--- src/rtl/imem_arbiter_if.sv ---
// Bus bundle for the instruction-memory arbiter: fetch port, loader port
// and the shared synchronous-read memory port.
//
// Handshake rule for both request ports: a request is transferred in the
// cycle where valid=1 and ready=1. While valid=1 and ready=0 the requester
// holds addr/we/wdata stable. Responses have no backpressure. A response
// pulses rsp_valid for exactly one cycle, one cycle after the transfer.
interface imem_arbiter_if #(
  parameter int AW = 10
);
  // fetch port (read-only)
  logic          f_req_valid;
  logic          f_req_ready;
  logic [31:0]   f_req_addr;
  logic          f_rsp_valid;
  logic [31:0]   f_rsp_data;
  logic          f_rsp_err;

  // loader / debug port (read/write)
  logic          l_req_valid;
  logic          l_req_ready;
  logic          l_req_we;
  logic [31:0]   l_req_addr;
  logic [31:0]   l_req_wdata;
  logic          l_lock;
  logic          l_rsp_valid;
  logic [31:0]   l_rsp_data;
  logic          l_rsp_err;

  // memory port
  logic          m_en;
  logic          m_we;
  logic [AW-1:0] m_addr;
  logic [31:0]   m_wdata;
  logic [31:0]   m_rdata;

  // arbiter side
  modport slave (
    input  f_req_valid, f_req_addr,
    output f_req_ready, f_rsp_valid, f_rsp_data, f_rsp_err,
    input  l_req_valid, l_req_we, l_req_addr, l_req_wdata, l_lock,
    output l_req_ready, l_rsp_valid, l_rsp_data, l_rsp_err,
    output m_en, m_we, m_addr, m_wdata,
    input  m_rdata
  );

  // requester / memory side
  modport master (
    output f_req_valid, f_req_addr,
    input  f_req_ready, f_rsp_valid, f_rsp_data, f_rsp_err,
    output l_req_valid, l_req_we, l_req_addr, l_req_wdata, l_lock,
    input  l_req_ready, l_rsp_valid, l_rsp_data, l_rsp_err,
    input  m_en, m_we, m_addr, m_wdata,
    output m_rdata
  );
endinterface

--- src/rtl/imem_arbiter.sv ---
// Two-requester round-robin arbiter in front of a word-organised,
// synchronous-read instruction memory. Grants are combinational; one
// registered stage remembers who owns the access so the response can be
// routed back exactly one cycle later.
//
// dbg_state_o = {last_q, p_valid_q, p_owner_q, p_err_q, p_we_q}
//   last_q    : 0 = fetch was granted last, 1 = loader was granted last
//   p_valid_q : a response is due this cycle
//   p_owner_q : 0 = fetch owns it, 1 = loader owns it
//   p_err_q   : the pending response is an address error
//   p_we_q    : the pending response is for a write
module imem_arbiter #(
  parameter int AW = 10
) (
  input  logic              clk,
  input  logic              rst,
  imem_arbiter_if.slave     bus,
  output logic [4:0]        dbg_state_o
);

  typedef enum logic {
    OWN_F = 1'b0,
    OWN_L = 1'b1
  } owner_e;

  // round-robin pointer (the arbiter's only FSM state)
  owner_e        last_q, last_d;

  // grant decisions for this cycle
  logic          f_elig, l_elig;
  logic          gnt_f, gnt_l, gnt_any;

  // selected request
  logic [31:0]   sel_addr;
  logic          sel_we;
  logic [31:0]   sel_wdata;
  logic          sel_err;
  logic [AW-1:0] sel_idx;

  // response pipeline stage
  logic          p_valid_q, p_valid_d;
  owner_e        p_owner_q, p_owner_d;
  logic          p_err_q,   p_err_d;
  logic          p_we_q,    p_we_d;

  // A byte address is usable only if word aligned and inside the 2^AW-word
  // array. Shifting instead of slicing keeps this legal for any AW.
  function automatic logic addr_err(input logic [31:0] a);
    addr_err = (a[1:0] != 2'b00) || ((a >> (AW + 2)) != 32'd0);
  endfunction

  // Round-robin pointer register; reset leaves fetch as the tie winner.
  always_ff @(posedge clk or posedge rst) begin
    if (rst) begin
      last_q <= OWN_L;
    end else begin
      last_q <= last_d;
    end
  end

  // Next pointer: follows whichever side completed a handshake.
  always_comb begin
    last_d = last_q;
    if (gnt_f) begin
      last_d = OWN_F;
    end else if (gnt_l) begin
      last_d = OWN_L;
    end
  end

  // Grant outputs: eligibility screen, then round-robin on a tie.
  // Reset blocks both grants so nothing reaches memory while rst is high.
  always_comb begin
    f_elig = bus.f_req_valid & ~bus.l_lock & ~rst;
    l_elig = bus.l_req_valid & ~rst;
    gnt_f  = 1'b0;
    gnt_l  = 1'b0;
    if (f_elig && l_elig) begin
      if (last_q == OWN_L) begin
        gnt_f = 1'b1;
      end else begin
        gnt_l = 1'b1;
      end
    end else if (f_elig) begin
      gnt_f = 1'b1;
    end else if (l_elig) begin
      gnt_l = 1'b1;
    end
  end

  assign gnt_any         = gnt_f | gnt_l;
  assign bus.f_req_ready = gnt_f;
  assign bus.l_req_ready = gnt_l;

  // Request mux: pick the granted side's address and write fields.
  always_comb begin
    sel_addr  = 32'd0;
    sel_we    = 1'b0;
    sel_wdata = 32'd0;
    if (gnt_l) begin
      sel_addr  = bus.l_req_addr;
      sel_we    = bus.l_req_we;
      sel_wdata = bus.l_req_wdata;
    end else if (gnt_f) begin
      sel_addr  = bus.f_req_addr;
    end
    sel_err = addr_err(sel_addr);
    sel_idx = sel_addr[AW+1:2];
  end

  // Memory port: driven only for a clean grant, all-zero otherwise so an
  // errored request can never touch the array.
  always_comb begin
    bus.m_en    = 1'b0;
    bus.m_we    = 1'b0;
    bus.m_addr  = '0;
    bus.m_wdata = 32'd0;
    if (gnt_any && !sel_err) begin
      bus.m_en    = 1'b1;
      bus.m_we    = sel_we;
      bus.m_addr  = sel_idx;
      bus.m_wdata = sel_wdata;
    end
  end

  // Next pipeline contents: captured every cycle, empty when nothing granted.
  always_comb begin
    p_valid_d = gnt_any;
    p_owner_d = gnt_l ? OWN_L : OWN_F;
    p_err_d   = gnt_any & sel_err;
    p_we_d    = gnt_any & ~sel_err & sel_we;
  end

  // Pipeline register; an async reset drops any in-flight response.
  always_ff @(posedge clk or posedge rst) begin
    if (rst) begin
      p_valid_q <= 1'b0;
      p_owner_q <= OWN_F;
      p_err_q   <= 1'b0;
      p_we_q    <= 1'b0;
    end else begin
      p_valid_q <= p_valid_d;
      p_owner_q <= p_owner_d;
      p_err_q   <= p_err_d;
      p_we_q    <= p_we_d;
    end
  end

  // Response routing: only reads carry memory data, everything else is 0.
  always_comb begin
    logic        rsp_is_read;
    logic [31:0] rsp_data;
    rsp_is_read     = p_valid_q & ~p_err_q & ~p_we_q;
    rsp_data        = rsp_is_read ? bus.m_rdata : 32'd0;
    bus.f_rsp_valid = p_valid_q & (p_owner_q == OWN_F);
    bus.l_rsp_valid = p_valid_q & (p_owner_q == OWN_L);
    bus.f_rsp_data  = bus.f_rsp_valid ? rsp_data : 32'd0;
    bus.l_rsp_data  = bus.l_rsp_valid ? rsp_data : 32'd0;
    bus.f_rsp_err   = bus.f_rsp_valid & p_err_q;
    bus.l_rsp_err   = bus.l_rsp_valid & p_err_q;
  end

  // Debug view of all state bits.
  assign dbg_state_o = {last_q, p_valid_q, p_owner_q, p_err_q, p_we_q};

endmodule

--- src/flat_wrapper.sv ---
// flat-port wrapper written by rule: the top's interface ports become plain ports
module imem_arbiter_flat 
#(
  parameter int AW = 10
)
  (clk, rst, dbg_state_o, bus_f_req_valid, bus_f_req_addr, bus_f_req_ready, bus_f_rsp_valid, bus_f_rsp_data, bus_f_rsp_err, bus_l_req_valid, bus_l_req_we, bus_l_req_addr, bus_l_req_wdata, bus_l_lock, bus_l_req_ready, bus_l_rsp_valid, bus_l_rsp_data, bus_l_rsp_err, bus_m_en, bus_m_we, bus_m_addr, bus_m_wdata, bus_m_rdata);
  imem_arbiter_if #(.AW(AW)) bus_i ();
  input  logic clk;
  input  logic rst;
  output logic [4:0] dbg_state_o;
  input wire logic [$bits(bus_i.f_req_valid)-1:0] bus_f_req_valid;
  input wire logic [$bits(bus_i.f_req_addr)-1:0] bus_f_req_addr;
  output wire logic [$bits(bus_i.f_req_ready)-1:0] bus_f_req_ready;
  output wire logic [$bits(bus_i.f_rsp_valid)-1:0] bus_f_rsp_valid;
  output wire logic [$bits(bus_i.f_rsp_data)-1:0] bus_f_rsp_data;
  output wire logic [$bits(bus_i.f_rsp_err)-1:0] bus_f_rsp_err;
  input wire logic [$bits(bus_i.l_req_valid)-1:0] bus_l_req_valid;
  input wire logic [$bits(bus_i.l_req_we)-1:0] bus_l_req_we;
  input wire logic [$bits(bus_i.l_req_addr)-1:0] bus_l_req_addr;
  input wire logic [$bits(bus_i.l_req_wdata)-1:0] bus_l_req_wdata;
  input wire logic [$bits(bus_i.l_lock)-1:0] bus_l_lock;
  output wire logic [$bits(bus_i.l_req_ready)-1:0] bus_l_req_ready;
  output wire logic [$bits(bus_i.l_rsp_valid)-1:0] bus_l_rsp_valid;
  output wire logic [$bits(bus_i.l_rsp_data)-1:0] bus_l_rsp_data;
  output wire logic [$bits(bus_i.l_rsp_err)-1:0] bus_l_rsp_err;
  output wire logic [$bits(bus_i.m_en)-1:0] bus_m_en;
  output wire logic [$bits(bus_i.m_we)-1:0] bus_m_we;
  output wire logic [$bits(bus_i.m_addr)-1:0] bus_m_addr;
  output wire logic [$bits(bus_i.m_wdata)-1:0] bus_m_wdata;
  input wire logic [$bits(bus_i.m_rdata)-1:0] bus_m_rdata;
  assign bus_i.f_req_valid = bus_f_req_valid;
  assign bus_i.f_req_addr = bus_f_req_addr;
  assign bus_f_req_ready = bus_i.f_req_ready;
  assign bus_f_rsp_valid = bus_i.f_rsp_valid;
  assign bus_f_rsp_data = bus_i.f_rsp_data;
  assign bus_f_rsp_err = bus_i.f_rsp_err;
  assign bus_i.l_req_valid = bus_l_req_valid;
  assign bus_i.l_req_we = bus_l_req_we;
  assign bus_i.l_req_addr = bus_l_req_addr;
  assign bus_i.l_req_wdata = bus_l_req_wdata;
  assign bus_i.l_lock = bus_l_lock;
  assign bus_l_req_ready = bus_i.l_req_ready;
  assign bus_l_rsp_valid = bus_i.l_rsp_valid;
  assign bus_l_rsp_data = bus_i.l_rsp_data;
  assign bus_l_rsp_err = bus_i.l_rsp_err;
  assign bus_m_en = bus_i.m_en;
  assign bus_m_we = bus_i.m_we;
  assign bus_m_addr = bus_i.m_addr;
  assign bus_m_wdata = bus_i.m_wdata;
  assign bus_i.m_rdata = bus_m_rdata;
  imem_arbiter #(.AW(AW)) u_core (.clk(clk), .rst(rst), .bus(bus_i), .dbg_state_o(dbg_state_o));
endmodule
--- config.mk ---
export PLATFORM = ihp-sg13g2
export DESIGN_NAME = imem_arbiter_flat
export DESIGN_NICKNAME = d
export VERILOG_FILES = /design/src/rtl/imem_arbiter_if.sv /design/src/rtl/imem_arbiter.sv /design/src/flat_wrapper.sv
export SDC_FILE = /design/constraint.sdc
export NUM_CORES = 1
export LEC_CHECK = 0
export CORE_MARGIN = 30
export CORE_UTILIZATION = 35
export DETAILED_ROUTE_END_ITERATION = 16
export DONT_BUFFER_PORTS = 1
export GPL_ROUTABILITY_DRIVEN = 0
export GPL_TIMING_DRIVEN = 0
export MAX_ROUTING_LAYER = Metal4
export PLACE_DENSITY = 0.57
export SLEW_MARGIN = 10
export SYNTH_ARGS = -nofsm -noshare
export SYNTH_HDL_FRONTEND = slang
export SYNTH_SLANG_ARGS = --single-unit
--- constraint.sdc ---
create_clock -name clk -period 0.8 [get_ports clk]
set_input_delay 0.04 -clock clk [delete_from_list [all_inputs] [get_ports clk]]
set_output_delay 0.04 -clock clk [all_outputs]
set_load 0.02 [all_outputs]
Word-level counts from Yosys, hierarchy flattened
Index checks and enable logic that the tools add are counted.

Output and inout port bits: 119. Flip-flop bits (word level): 5. Word-level logic and storage cells: 52.

Multiplexer cells: 21. Bitwise logic cells: 19. Reduce and logical (&&, ||, !) cells: 7.

Operators by type and width (count): 32-bit 2-to-1 mux (7); 32-bit nonzero test (1); 1-bit 2-to-1 mux (13); 1-bit bitwise AND (12); 10-bit 2-to-1 mux (1); 1-bit inverter (6); 2-bit nonzero test (2); 1-bit logical AND (2); 1-bit zero test (1); 1-bit logical OR (1); 1-bit bitwise OR (1).

Logic depth before layout (Yosys ltp)
Gate-level depths: netlist of the first run.

Depth after elaboration: 12. Mapped depth: 7.

Worst setup path after synthesis of the first run
Ideal clock, no wire load.

Path kind: register to output. Start point: register u_core.p_valid_q. End point: output port bus_f_rsp_data[10]. Setup slack: -0.154 ns. Required time: 0.760 ns. Arrival time: 0.914 ns. Cell stages (with the launch flop): 6. Cell sequence: dfrbpq_1 > nor2b_1 > and2_1 > buf_1 > buf_1 > and2_1.

RTL lines: from (decl) (line imem_arbiter.sv:41) `logic p_valid_q, p_valid_d;`; from (signal assigned) (line imem_arbiter.sv:142) `p_valid_q <= p_valid_d;`; 1-bit bitwise AND (line imem_arbiter.sv:155) `bus.f_rsp_valid = p_valid_q & (p_owner_q == OWN_F);`; net bus_f_rsp_valid (line flat_wrapper.sv:14) `output wire logic [$bits(bus_i.f_rsp_valid)-1:0] bus_f_rsp_valid;`; 32-bit 2-to-1 mux (line imem_arbiter.sv:157) `bus.f_rsp_data = bus.f_rsp_valid ? rsp_data : 32'd0;`; to (decl) (line flat_wrapper.sv:15) `output wire logic [$bits(bus_i.f_rsp_data)-1:0] bus_f_rsp_data;`.

The timed path passes the listed nets, and every way through them passes these cells.

Final worst setup path of the first run
Start point: register u_core.last_q. End point: output port bus_m_wdata[27].

Cells in the longest elaborated chain, start to end: 9.

Ends and longest elaborated chain: from (decl) (line imem_arbiter.sv:27) `owner_e last_q, last_d;`; from (signal assigned) (line imem_arbiter.sv:57) `last_q <= last_d;`; 1-bit 2-to-1 mux (line imem_arbiter.sv:79) `if (last_q == OWN_L) begin`; 1-bit 2-to-1 mux (line imem_arbiter.sv:78) `if (f_elig && l_elig) begin`; 32-bit 2-to-1 mux (line imem_arbiter.sv:104) `end else if (gnt_f) begin`; 32-bit 2-to-1 mux (line imem_arbiter.sv:100) `if (gnt_l) begin`; 32-bit nonzero test / 2-bit nonzero test (equally long branches) (line imem_arbiter.sv:49) `addr_err = (a[1:0] != 2'b00) || ((a >> (AW + 2)) != 32'd0);`; 1-bit logical OR (line imem_arbiter.sv:49); 1-bit zero test (line imem_arbiter.sv:118) `if (gnt_any && !sel_err) begin`; 1-bit logical AND (line imem_arbiter.sv:118); 32-bit 2-to-1 mux * (line imem_arbiter.sv:118); to (decl) (line flat_wrapper.sv:29) `output wire logic [$bits(bus_i.m_wdata)-1:0] bus_m_wdata;`.

Mark *: on every way between the ends. The rest lies on a longest branch, timed or not.

==> results by group, run 1 <==
Detailed routing
  – Routed Metal2 length: 5.78 mm
  – Routed wire length on Metal3: 7.28 mm
  – Final WL: 13.2 mm
  – Ratio of routed vias to standard cells: 6.69
  – Drt first-iter violations: 85
  – WL/cell: 60.9 um
  – Via total after detailed routing: 1451
  – Detail Route Antenna Nets: 0
  – Number of iterations in the first detailed-routing pass: 4
  – DRC violations left: 0
  – Metal4 WL post-DR: 157 um

Worst setup path
  – Setup crit start kind: flip-flop
  – Worst path required time: 760 ps
  – Worst-path cell chain: o21ai_1, nor4_2, buf_2, buf_16, buf_16, buf_8, buf_16, and2_2
  – Buf/Inv on CP: 5
  – Slowest cell on crit path: sg13g2_dfrbpq_2
  – Cell repeated most along the worst path: sg13g2_buf_16
  – Top Family by Delay on Critical Path: buffers and inverters
  – Arrival time worst endpoint: 1120 ps
  – Maximum fanout count along the critical path: 8
  – Critical Path End Type: output pin
  – CP max stage delay: 190 ps
  – Crit path kind: flip-flop to output pin
  – Minimum setup slack among reg-to-reg paths: -220 ps

Synthesis
  – #FFs+latches synth: 5
  – Mapped cell area: 2000 sq um
  – Combinational family with the most area after synthesis: simple AND/OR/NAND/NOR gates
  – Simple-Gate Fraction of Synth Area: 66.4%
  – Synthesized net count: 314
  – Cell count after synthesis: 180
  – Cell type with the largest total area after synthesis: sg13g2_and2_1
  – Share of the synthesized area in the top cell type: 46.2%
  – Mux share of post-synthesis cell area: 0%
  – Sequential area share after synthesis: 12.2%
  – Area fraction in compound gates after synthesis: 7.42%
  – Warnings from Yosys: 1
  – Unique masters post-synth: 20
  – Area share of xor/xnor cells in the synthesized design: 0%
  – Synth Area per Inst: 11.1 sq um
  – Cells taking the most area after synthesis: sg13g2_and2_1 (46%), sg13g2_dfrbpq_1 (12%), sg13g2_nor4_2 (6.5%)

Die
  – Core outline area: 5410 sq um
  – Top-level I/O count: 253
  – Die area: 18400 sq um
  – Floorplan die width: 136 um
  – Tapcell Cnt: 0
  – Floorplan die height: 136 um
  – Starting density of the core: 37.0%
  – Number of placement rows: 19

STA
  – Worst clock skew: 0.294 ps
  – Final hold viol count: 0
  – Max-fanout violation count: 0
  – Final setup violation count: 109
  – Remaining max-slew budget at the tightest pin: 92.3%
  – Final worst path period share: 145%
  – Worst-margin pin slew: 194 ps
  – Post-layout worst setup margin: -357 ps
  – Number of pins with negative max-slew slack in the final report: 0
  – Achievable clock frequency: 864 MHz
  – Clock period minus final worst setup slack: 1160 ps
  – Setup repair after global routing missed its margin: true

Run status
  – Violated checks: setup timing
  – Outcome: finished with violations

Clock tree
  – Max Buffers Root-to-Sink: 2
  – Clock sinks: 5
  – TritonCTS clock tree: done
  – Number of H-tree levels: 1
  – CTS clk-pin slew, worst paths: 30 ps
  – Number of buffers inserted during clock tree synthesis: 3
  – Source-to-sink clock delay at the later pin of the worst-skew pair: 160 ps
  – Clk Tree Root Cell: sg13g2_buf_4

Finish
  – Layout cell share with drive strength beyond 1: 76.5%
  – Area growth syn-to-layout: 66.5%
  – Net count of the finished layout: 352
  – Total of fill cells in the finished design: 257
  – Antenna Cells: 0

Global routing
  – Gr usage total: 12.0%
  – Grt total ovfl: 0
  – Via count of the first global-routing pass: 1470
  – Global-route wire length before repair: 16.0 mm
  – Antenna violations before repair: 0
  – Maximum number of pins on one net before global-route repair: 11

Placement
  – Half-perimeter wire length after placement: 11.6 mm
  – Port buffer count: 0
  – Pre-CTS setup slack: -713 ps

Power and ir drop
  – Cell Pwr Density: 305 nW/um^2
  – Design Power: 0.00102 W
  – Static leakage: 185 nW
  – Peak supply drop: 4.13 mV

Run
  – Max capacitance violation total: 0

Min path
  – Worst min-delay path class: input pin to flip-flop
[timing repair]
item,4_1_cts,5_1_grt
gates resized for setup,76,43
hold buffers,1,0
pin swaps,83,33
setup buffers,22,7
hold endpoints to repair,1,0
setup endpoints to repair,110,111
[stage by stage]
step / setup TNS [ps] / util, % / hold WS (ps) / cells / instance area [sq um]
CTS: -35000 / 55.2 / 6.54 / 213 / 2990
detailed placement: -31870 / 42.2 / 103 / 187 / 2280
floorplan: -2190 / - / 92.7 / 180 / 2230
finish: -30970 / 61.5 / 21.7 / 217 / 3330
global placement: -10540 / 41.3 / 101 / 180 / 2230
global route: -36310 / 61.5 / 22.4 / 217 / 3330
[logic make-up (layout without fill, tap and decap cells)]
kind of cell           Yosys count  after routing
and+or+nand+nor                138            138
buffers and inverters           23             60
AOI/OAI and AO/OA               14             14
DFF                              5              5
[path summary, 6_finish.rpt]
| kind | depth (start not counted) | end | startpoint |
|---|---|---|---|
| worst max register to register | 7 | u_core.p_we_q$_DFF_PP0_ | u_core.last_q$_DFFE_PP1P_ |
| worst min-delay path | 2 | u_core.p_valid_q$_DFF_PP0_ | bus_l_req_valid |
| min in group asynchronous | 1 | u_core.p_owner_q$_DFF_PP0_ | rst |
| max in group asynchronous | 1 | u_core.p_valid_q$_DFF_PP0_ | rst |
| worst max-delay path | 8 | bus_m_wdata[27] | u_core.last_q$_DFFE_PP1P_ |
| worst min register to register | 3 | u_core.last_q$_DFFE_PP1P_ | u_core.last_q$_DFFE_PP1P_ |
[area by class of cell]
class	instances	area [sq um]	area share (%)
Clock buffer	3	43.5	1.31
Multi-Input combinational cell	152	1710	51.3
Buffer	15	316	9.48
Clock inverter	1	5.44	0.163
Timing Repair Buffer	37	982	29.5
Sequential cell	5	250	7.52
Inverter	4	25.4	0.763
[power by group]
| group | switching, W | total (W) | internal [W] |
|---|---|---|---|
| logic | 0.000205 | 0.000442 | 0.000237 |
| clock network | 0.0000656 | 0.000206 | 0.000140 |
| registers | 0.00000737 | 0.000369 | 0.000361 |
| total | 0.000278 | 0.00102 | 0.000739 |
[sequential cells by signal, summed over array words and instances (netlist names)]
name,flops
u_core.last_q,1
u_core.p_owner_q,1
u_core.p_err_q,1
u_core.p_valid_q,1
u_core.p_we_q,1
[routing by layer]
layer | track usage, % | share of wire [%] | up-vias
Metal5 | - | 0 | -
Metal4 | 0 | 1.2 | 0
Metal3 | 16.1 | 55 | 31
Metal2 | 18.7 | 44 | 765
Metal1 | - | - | 655
[cells in the mapped netlist]
cell type,n
sg13g2_a21o_1,1
sg13g2_a21oi_1,1
sg13g2_a22oi_1,10
sg13g2_and2_1,102
sg13g2_buf_1,13
sg13g2_buf_16,1
sg13g2_buf_8,5
sg13g2_dfrbpq_1,5
sg13g2_inv_1,4
sg13g2_nand2b_1,2
sg13g2_nand4_1,2
sg13g2_nor2_1,13
sg13g2_nor2_2,1
sg13g2_nor2b_1,2
sg13g2_nor3_1,2
sg13g2_nor4_1,4
sg13g2_nor4_2,6
sg13g2_o21ai_1,2
sg13g2_or2_1,2
sg13g2_or4_1,2
[worst register-to-register path, stage by stage (launching register included)]
cell,delay (ps)
sg13g2_dfrbpq_2,190
sg13g2_o21ai_1,110
sg13g2_nor4_2,110
sg13g2_buf_2,130
sg13g2_buf_16,90
sg13g2_buf_16,70
sg13g2_buf_16,60
sg13g2_and2_2,140
[placed cells by master, fill, tap and decap left out]
master                synthesis  routed
sg13g2_or2_1                  2       2
sg13g2_a21o_2                 0       1
sg13g2_a21oi_1                1       1
sg13g2_nor4_2                 6       6
sg13g2_buf_4                  0       3
sg13g2_inv_2                  0       2
sg13g2_dlygate4sd3_1          0       1
sg13g2_nor3_2                 0       1
sg13g2_buf_8                  5      18
sg13g2_nor2_2                 1      12
sg13g2_o21ai_1                2       2
sg13g2_dfrbpq_2               0       3
sg13g2_dfrbpq_1               5       2
sg13g2_nor2b_1                2       1
sg13g2_nand2b_1               2       2
sg13g2_nor2b_2                0       1
sg13g2_nand4_1                2       2
sg13g2_buf_2                  0       4
sg13g2_nor3_1                 2       1
sg13g2_buf_1                 13      13
sg13g2_buf_16                 1      16
sg13g2_nor2_1                13       2
sg13g2_or4_1                  2       2
sg13g2_nor4_1                 4       4
sg13g2_and2_1               102       3
sg13g2_inv_1                  4       3
sg13g2_and2_2                 0      99
sg13g2_a22oi_1               10      10
Note: power is estimated with default switching activity, not from simulation.
==> inputs of run 2 (changes only) <==
==> constraint.sdc (replaced) <==
create_clock -name clk -period 0.8 [get_ports clk]
set_input_delay 0.04 -clock clk [delete_from_list [all_inputs] [get_ports clk]]
set_output_delay 0.04 -clock clk [all_outputs]
set_load 0.1 [all_outputs]
==> results by group, run 2 (same netlist as run 1, synthesis figures left out) <==
Run
  – Max capacitance violation total: 0 (unchanged)

Die
  – Die area: 18400 sq um (unchanged)
  – Floorplan die width: 136 um (unchanged)
  – Number of placement rows: 19 (unchanged)
  – Top-level I/O count: 253 (unchanged)
  – Tapcell Cnt: 0 (unchanged)
  – Floorplan die height: 136 um (unchanged)
  – Core outline area: 5410 sq um (unchanged)
  – Starting density of the core: 37.0% (unchanged)

STA
  – Number of pins with negative max-slew slack in the final report: 0 (unchanged)
  – Clock period minus final worst setup slack: 1490 ps (was 1160 ps)
  – Post-layout worst setup margin: -690 ps (was -357 ps)
  – Worst clock skew: 0.725 ps (was 0.294 ps)
  – Max-fanout violation count: 0 (unchanged)
  – Final worst path period share: 186% (was 145%)
  – Setup TNS: -63890 ps (was -30970 ps)
  – Final setup violation count: 113 (was 109)
  – Final hold viol count: 0 (unchanged)
  – Remaining max-slew budget at the tightest pin: 80.7% (was 92.3%)
  – Worst-margin pin slew: 485 ps (was 194 ps)
  – Achievable clock frequency: 671 MHz (was 864 MHz)
  – Setup repair after global routing missed its margin: true (unchanged)

Global routing
  – Grt total ovfl: 0 (unchanged)
  – Via count of the first global-routing pass: 1381 (was 1470)
  – Global-route wire length before repair: 15.6 mm (was 16.0 mm)
  – Gr usage total: 11.8% (was 12.0%)
  – Maximum number of pins on one net before global-route repair: 11 (unchanged)
  – Antenna violations before repair: 0 (unchanged)

Detailed routing
  – Detail Route Antenna Nets: 0 (unchanged)
  – Drt first-iter violations: 69 (was 85)
  – Number of iterations in the first detailed-routing pass: 4 (unchanged)
  – Metal4 WL post-DR: 108 um (was 157 um)
  – Ratio of routed vias to standard cells: 6.26 (was 6.69)
  – Final WL: 12.6 mm (was 13.2 mm)
  – Routed Metal2 length: 6.54 mm (was 5.78 mm)
  – WL/cell: 57.8 um (was 60.9 um)
  – Via total after detailed routing: 1365 (was 1451)
  – DRC violations left: 0 (unchanged)
  – Routed wire length on Metal3: 5.94 mm (was 7.28 mm)

Clock tree
  – Source-to-sink clock delay at the later pin of the worst-skew pair: 160 ps (about the same)
  – CTS clk-pin slew, worst paths: 30 ps (about the same)
  – Number of H-tree levels: 1 (unchanged)
  – Max Buffers Root-to-Sink: 2 (unchanged)
  – Clock sinks: 5 (unchanged)
  – Number of buffers inserted during clock tree synthesis: 3 (unchanged)
  – TritonCTS clock tree: done (unchanged)
  – Clk Tree Root Cell: sg13g2_buf_4 (unchanged)

Power and ir drop
  – Design Power: 0.00134 W (was 0.00102 W)
  – Static leakage: 182 nW (was 185 nW)
  – Cell Pwr Density: 386 nW/um^2 (was 305 nW/um^2)
  – Peak supply drop: 2.83 mV (was 4.13 mV)

Worst setup path
  – Slowest cell on crit path: sg13g2_nor2b_2 (was sg13g2_dfrbpq_2)
  – Worst path required time: 760 ps (about the same)
  – Critical Path End Type: output pin (unchanged)
  – Maximum fanout count along the critical path: 4 (was 8)
  – Arrival time worst endpoint: 1450 ps (was 1120 ps)
  – Worst-path cell chain: nor2b_2, and2_1, buf_8, buf_8, buf_1, and2_2 (was o21ai_1, nor4_2, buf_2, buf_16, buf_16, buf_8, buf_16, and2_2)
  – Cell repeated most along the worst path: sg13g2_buf_8 (was sg13g2_buf_16)
  – Crit path kind: flip-flop to output pin (unchanged)
  – CP max stage delay: 420 ps (was 190 ps)
  – Setup crit start kind: flip-flop (unchanged)

Finish
  – Top library cells by usage in the layout, fill and taps aside: sg13g2_and2_2 (100), sg13g2_buf_16 (21), sg13g2_buf_8 (14) (was sg13g2_and2_2 (99), sg13g2_buf_8 (18), sg13g2_buf_16 (16))
  – Area growth syn-to-layout: 73.6% (was 66.5%)
  – Antenna Cells: 0 (unchanged)
  – Most common library cell in the layout ignoring fill and taps: sg13g2_and2_2 (unchanged)
  – Net count of the finished layout: 353 (was 352)
  – Layout cell share with drive strength beyond 1: 76.6% (was 76.5%)

Min path
  – Worst min-delay path class: input pin to flip-flop (unchanged)

Placement
  – Port buffer count: 0 (unchanged)
  – Half-perimeter wire length after placement: 11.5 mm (was 11.6 mm)

Run status
  – Violated checks: setup timing (unchanged)
  – Outcome: finished with violations (unchanged)
run 2: cell type report:
cell class              count  area, sq um
plain buffers              19          541
clock buffers               3         43.5
clock inverters             1         5.44
fillers                   235         1940
inverters                   4         36.3
multi-input cells         152         1710
flip-flops and latches      5          245
repair buffers             34          893
run 2: repair_timing:
item | in CTS | in global routing
cloned | 0 | 0
gates resized for setup | 41 | 35
setup buffers | 18 | 6
hold endpoints to repair | 1 | 0
pin swaps | 23 | 28
endpoints found under the setup margin | 118 | 119
hold buffers | 1 | 0
run 2: path summary, 6_finish.rpt:
check | from | endpoint | slack [ps] | cells after the start
max | u_core.p_valid_q$_DFF_PP0_ | bus_f_rsp_data[8] | -690 | 6
max in group asynchronous | rst | u_core.p_err_q$_DFF_PP0_ | 670 | 1
min reg2reg | u_core.last_q$_DFFE_PP1P_ | u_core.p_owner_q$_DFF_PP0_ | 560 | 3
min in group asynchronous | rst | u_core.last_q$_DFFE_PP1P_ | 110 | 1
max reg2reg | u_core.last_q$_DFFE_PP1P_ | u_core.p_we_q$_DFF_PP0_ | -530 | 9
min | bus_l_req_valid | u_core.p_valid_q$_DFF_PP0_ | 20 | 2
run 2: power breakdown:
group          switching, W  internal, W  total [W]
sequential       0.00000712     0.000357   0.000364
clock             0.0000648     0.000140   0.000205
combinational      0.000551     0.000220   0.000771
run 2: routing by layer:
| metal | GRT usage (%) | up-vias | share of wire [%] |
|---|---|---|---|
| Metal1 | - | 661 | - |
| Metal2 | 21.2 | 686 | 52 |
| Metal3 | 13.7 | 18 | 47 |
| Metal4 | 0 | 0 | 0.86 |
| Metal5 | - | - | 0 |
run 2: per-stage QoR:
stage	hold WS [ps]	setup slack, ps	cells	cell area (sq um)	util, %
2_1_floorplan	92.7	-391	180	2490	-
3_3_place_gp	101	-462	180	2490	46.1
3_5_place_dp	104	-983	188	2550	47.2
5_1_grt	22.0	-754	218	3470	64.2
4_1_cts	17.4	-685	210	3130	57.9
6_report	15.4	-690	218	3470	64.2
run 2: worst max-delay path, delay by kind of cell (launching register included):
| kind | cells | cell delay [ps] |
|---|---|---|
| flops | 1 | 180 |
| buf+inv | 3 | 230 |
| simple gates | 3 | 880 |
==> inputs of run 3 (changes only) <==
--- a/config.mk
+++ b/config.mk
@@ -17,3 +17,4 @@
 export SYNTH_ARGS = -nofsm -noshare
 export SYNTH_HDL_FRONTEND = slang
 export SYNTH_SLANG_ARGS = --single-unit
+export TNS_END_PERCENT = 30
==> results by group, run 3 (same netlist as run 1, synthesis figures left out) <==
Run status
  – Outcome: finished with violations (unchanged)
  – Violated checks: setup timing (unchanged)

Power and ir drop
  – Static leakage: 179 nW (was 182 nW)
  – Switching Fraction: 47.3% (was 46.5%)
  – Net switching power: 0.000635 W (was 0.000623 W)
  – Cell Pwr Density: 395 nW/um^2 (was 386 nW/um^2)
  – Peak supply drop: 3.04 mV (was 2.83 mV)
  – Power Internal: 0.000708 W (was 0.000717 W)
  – Relative contribution of sequential cells to total power: 27.5% (was 27.2%)
  – Share of total power in the clock network: 15.7% (was 15.3%)
  – Logic pwr share: 56.7% (was 57.5%)

Detailed routing
  – Ratio of routed vias to standard cells: 6.50 (was 6.26)
  – WL/cell: 62.5 um (was 57.8 um)
  – DRC violations left: 0 (unchanged)
  – Drt first-iter violations: 105 (was 69)
  – Final WL: 13.7 mm (was 12.6 mm)
  – Via total after detailed routing: 1423 (was 1365)
  – Detail Route Antenna Nets: 0 (unchanged)
  – Number of iterations in the first detailed-routing pass: 4 (unchanged)

Finish
  – Most common library cell in the layout ignoring fill and taps: sg13g2_and2_2 (unchanged)
  – Top library cells by usage in the layout, fill and taps aside: sg13g2_and2_2 (99), sg13g2_buf_16 (18), sg13g2_buf_8 (16) (was sg13g2_and2_2 (100), sg13g2_buf_16 (21), sg13g2_buf_8 (14))
  – Total area of multi-input combinational cells: 1710 sq um (about the same)
  – Net count of the finished layout: 354 (was 353)
  – Antenna Cells: 0 (unchanged)
  – Area growth syn-to-layout: 69.9% (was 73.6%)
  – Post-route cell area: 3400 sq um (was 3470 sq um)
  – Storage element area: 250 sq um (was 245 sq um)
  – Total of fill cells in the finished design: 272 (was 235)
  – Layout cell share with drive strength beyond 1: 74.9% (was 76.6%)

Clock tree
  – Clock sinks: 5 (unchanged)
  – Number of H-tree levels: 1 (unchanged)
  – TritonCTS clock tree: done (unchanged)
  – Clk Tree Root Cell: sg13g2_buf_4 (unchanged)
  – Source-to-sink clock delay at the later pin of the worst-skew pair: 160 ps (about the same)
  – Number of buffers inserted during clock tree synthesis: 3 (unchanged)
  – CTS clk-pin slew, worst paths: 30 ps (about the same)
  – Max Buffers Root-to-Sink: 2 (unchanged)

Worst setup path
  – Worst path required time: 760 ps (about the same)
  – Arrival time worst endpoint: 1470 ps (was 1450 ps)
  – Crit path kind: flip-flop to output pin (unchanged)
  – Reg-to-Reg Start: u_core.last_q$_DFFE_PP1P_ (unchanged)
  – Critical Path End Type: output pin (unchanged)
  – Setup crit start kind: flip-flop (unchanged)
  – CP startpoint: u_core.p_valid_q$_DFF_PP0_ (unchanged)
  – Maximum fanout count along the critical path: 8 (was 4)

Global routing
  – Global-route wire length before repair: 16.3 mm (was 15.6 mm)
  – Via count of the first global-routing pass: 1441 (was 1381)
  – Gr usage total: 12.5% (was 11.8%)
  – Antenna violations before repair: 0 (unchanged)
  – Maximum number of pins on one net before global-route repair: 11 (unchanged)
  – Grt total ovfl: 0 (unchanged)

Die
  – Core outline area: 5410 sq um (unchanged)
  – Die area: 18400 sq um (unchanged)
  – Floorplan die width: 136 um (unchanged)
  – Tapcell Cnt: 0 (unchanged)
  – Top-level I/O count: 253 (unchanged)
  – Floorplan die height: 136 um (unchanged)
  – Starting density of the core: 37.0% (unchanged)
  – Number of placement rows: 19 (unchanged)

STA
  – Achievable clock frequency: 661 MHz (was 671 MHz)
  – Clock period minus final worst setup slack: 1510 ps (was 1490 ps)
  – Post-layout worst setup margin: -712 ps (was -690 ps)
  – Max-fanout violation count: 0 (unchanged)
  – Final hold viol count: 0 (unchanged)
  – Setup repair after global routing missed its margin: true (unchanged)
  – Worst clock skew: 0.264 ps (was 0.725 ps)
  – Remaining max-slew budget at the tightest pin: 80.6% (was 80.7%)
  – Post-route worst hold slack: 5.02 ps (was 15.4 ps)
  – Final setup violation count: 113 (unchanged)
  – Final worst path period share: 189% (was 186%)
  – Worst-margin pin slew: 487 ps (was 485 ps)
  – Number of pins with negative max-slew slack in the final report: 0 (unchanged)

Placement
  – Placed inst area: 2270 sq um (was 2550 sq um)
  – Port buffer count: 0 (unchanged)
  – Half-perimeter wire length after placement: 12.0 mm (was 11.5 mm)

Min path
  – Worst min-delay path class: input pin to flip-flop (unchanged)
  – Worst hold path startpoint: bus_l_req_valid (unchanged)

Run
  – Max capacitance violation total: 0 (unchanged)
==> run 3: cell types whose count changed in the layout (fill, tap and decap cells not counted), sizes merged <==
cell  delta
buf      +1
==> run 3: per-stage QoR <==
stage                     std cells  total power, W  TNS [ps]  setup WS [ps]  utilization (%)
after floorplan                 180        0.000958    -35610           -391                -
after global placement          180         0.00100    -45080           -482             41.2
after detailed placement        186         0.00101    -65270           -925             42.0
after CTS                       209         0.00127    -57470           -700             57.8
after global routing            219         0.00138    -66590           -749             62.8
final                           219         0.00134    -60430           -712             62.8
==> run 3: worst paths after layout <==
path                                         endpoint  slack (ps)  cells after the start
min in group asynchronous  u_core.p_owner_q$_DFF_PP0_         110                      1
min                        u_core.p_valid_q$_DFF_PP0_           5                      2
min reg2reg                 u_core.last_q$_DFFE_PP1P_         400                      3
max reg2reg                   u_core.p_we_q$_DFF_PP0_        -370                      7
max                                 bus_f_rsp_data[1]        -710                      6
max in group asynchronous  u_core.p_valid_q$_DFF_PP0_         670                      1
==> run 3: power by group through the flow <==
stage               logic, W  clock network, W  registers, W
floorplan           0.000593                 0      0.000365
global placement    0.000636                 0      0.000367
detailed placement  0.000642                 0      0.000368
CTS                 0.000696          0.000211      0.000367
global route        0.000777          0.000233      0.000371
finish              0.000762          0.000211      0.000369
==> run 3: area by class of cell <==
type	count	share of cell area (%)
Inverter	4	1.01
Multi-Input combinational cell	152	50.2
Sequential cell	5	7.36
Clock inverter	1	0.160
Buffer	19	14.8
Clock buffer	3	1.28
Timing Repair Buffer	35	25.2
==> run 3: timing repair <==
| action | in CTS | in global routing |
|---|---|---|
| resized for setup | 89 | 22 |
| setup buffers | 18 | 6 |
| setup endpoints to repair | 118 | 117 |
| pin swaps | 82 | 17 |
| hold endpoints to repair | 1 | 0 |
| hold buffers | 1 | 0 |
==> run 3: critical path, stage by stage (launching register included) <==
cell and delay, ps:
sg13g2_dfrbpq_2 190, sg13g2_nor2b_2 420, sg13g2_and2_1 200, sg13g2_buf_8 90, sg13g2_buf_16 70, sg13g2_buf_16 60
sg13g2_and2_2 260
==> run 3: layer usage <==
layer | track usage [%] | vias up | wire (um)
Metal1 | - | 663 | -
Metal3 | 16.8 | 23 | 7520
Metal2 | 19.4 | 737 | 5970
Metal4 | 0 | 0 | 205
Metal5 | - | - | 0
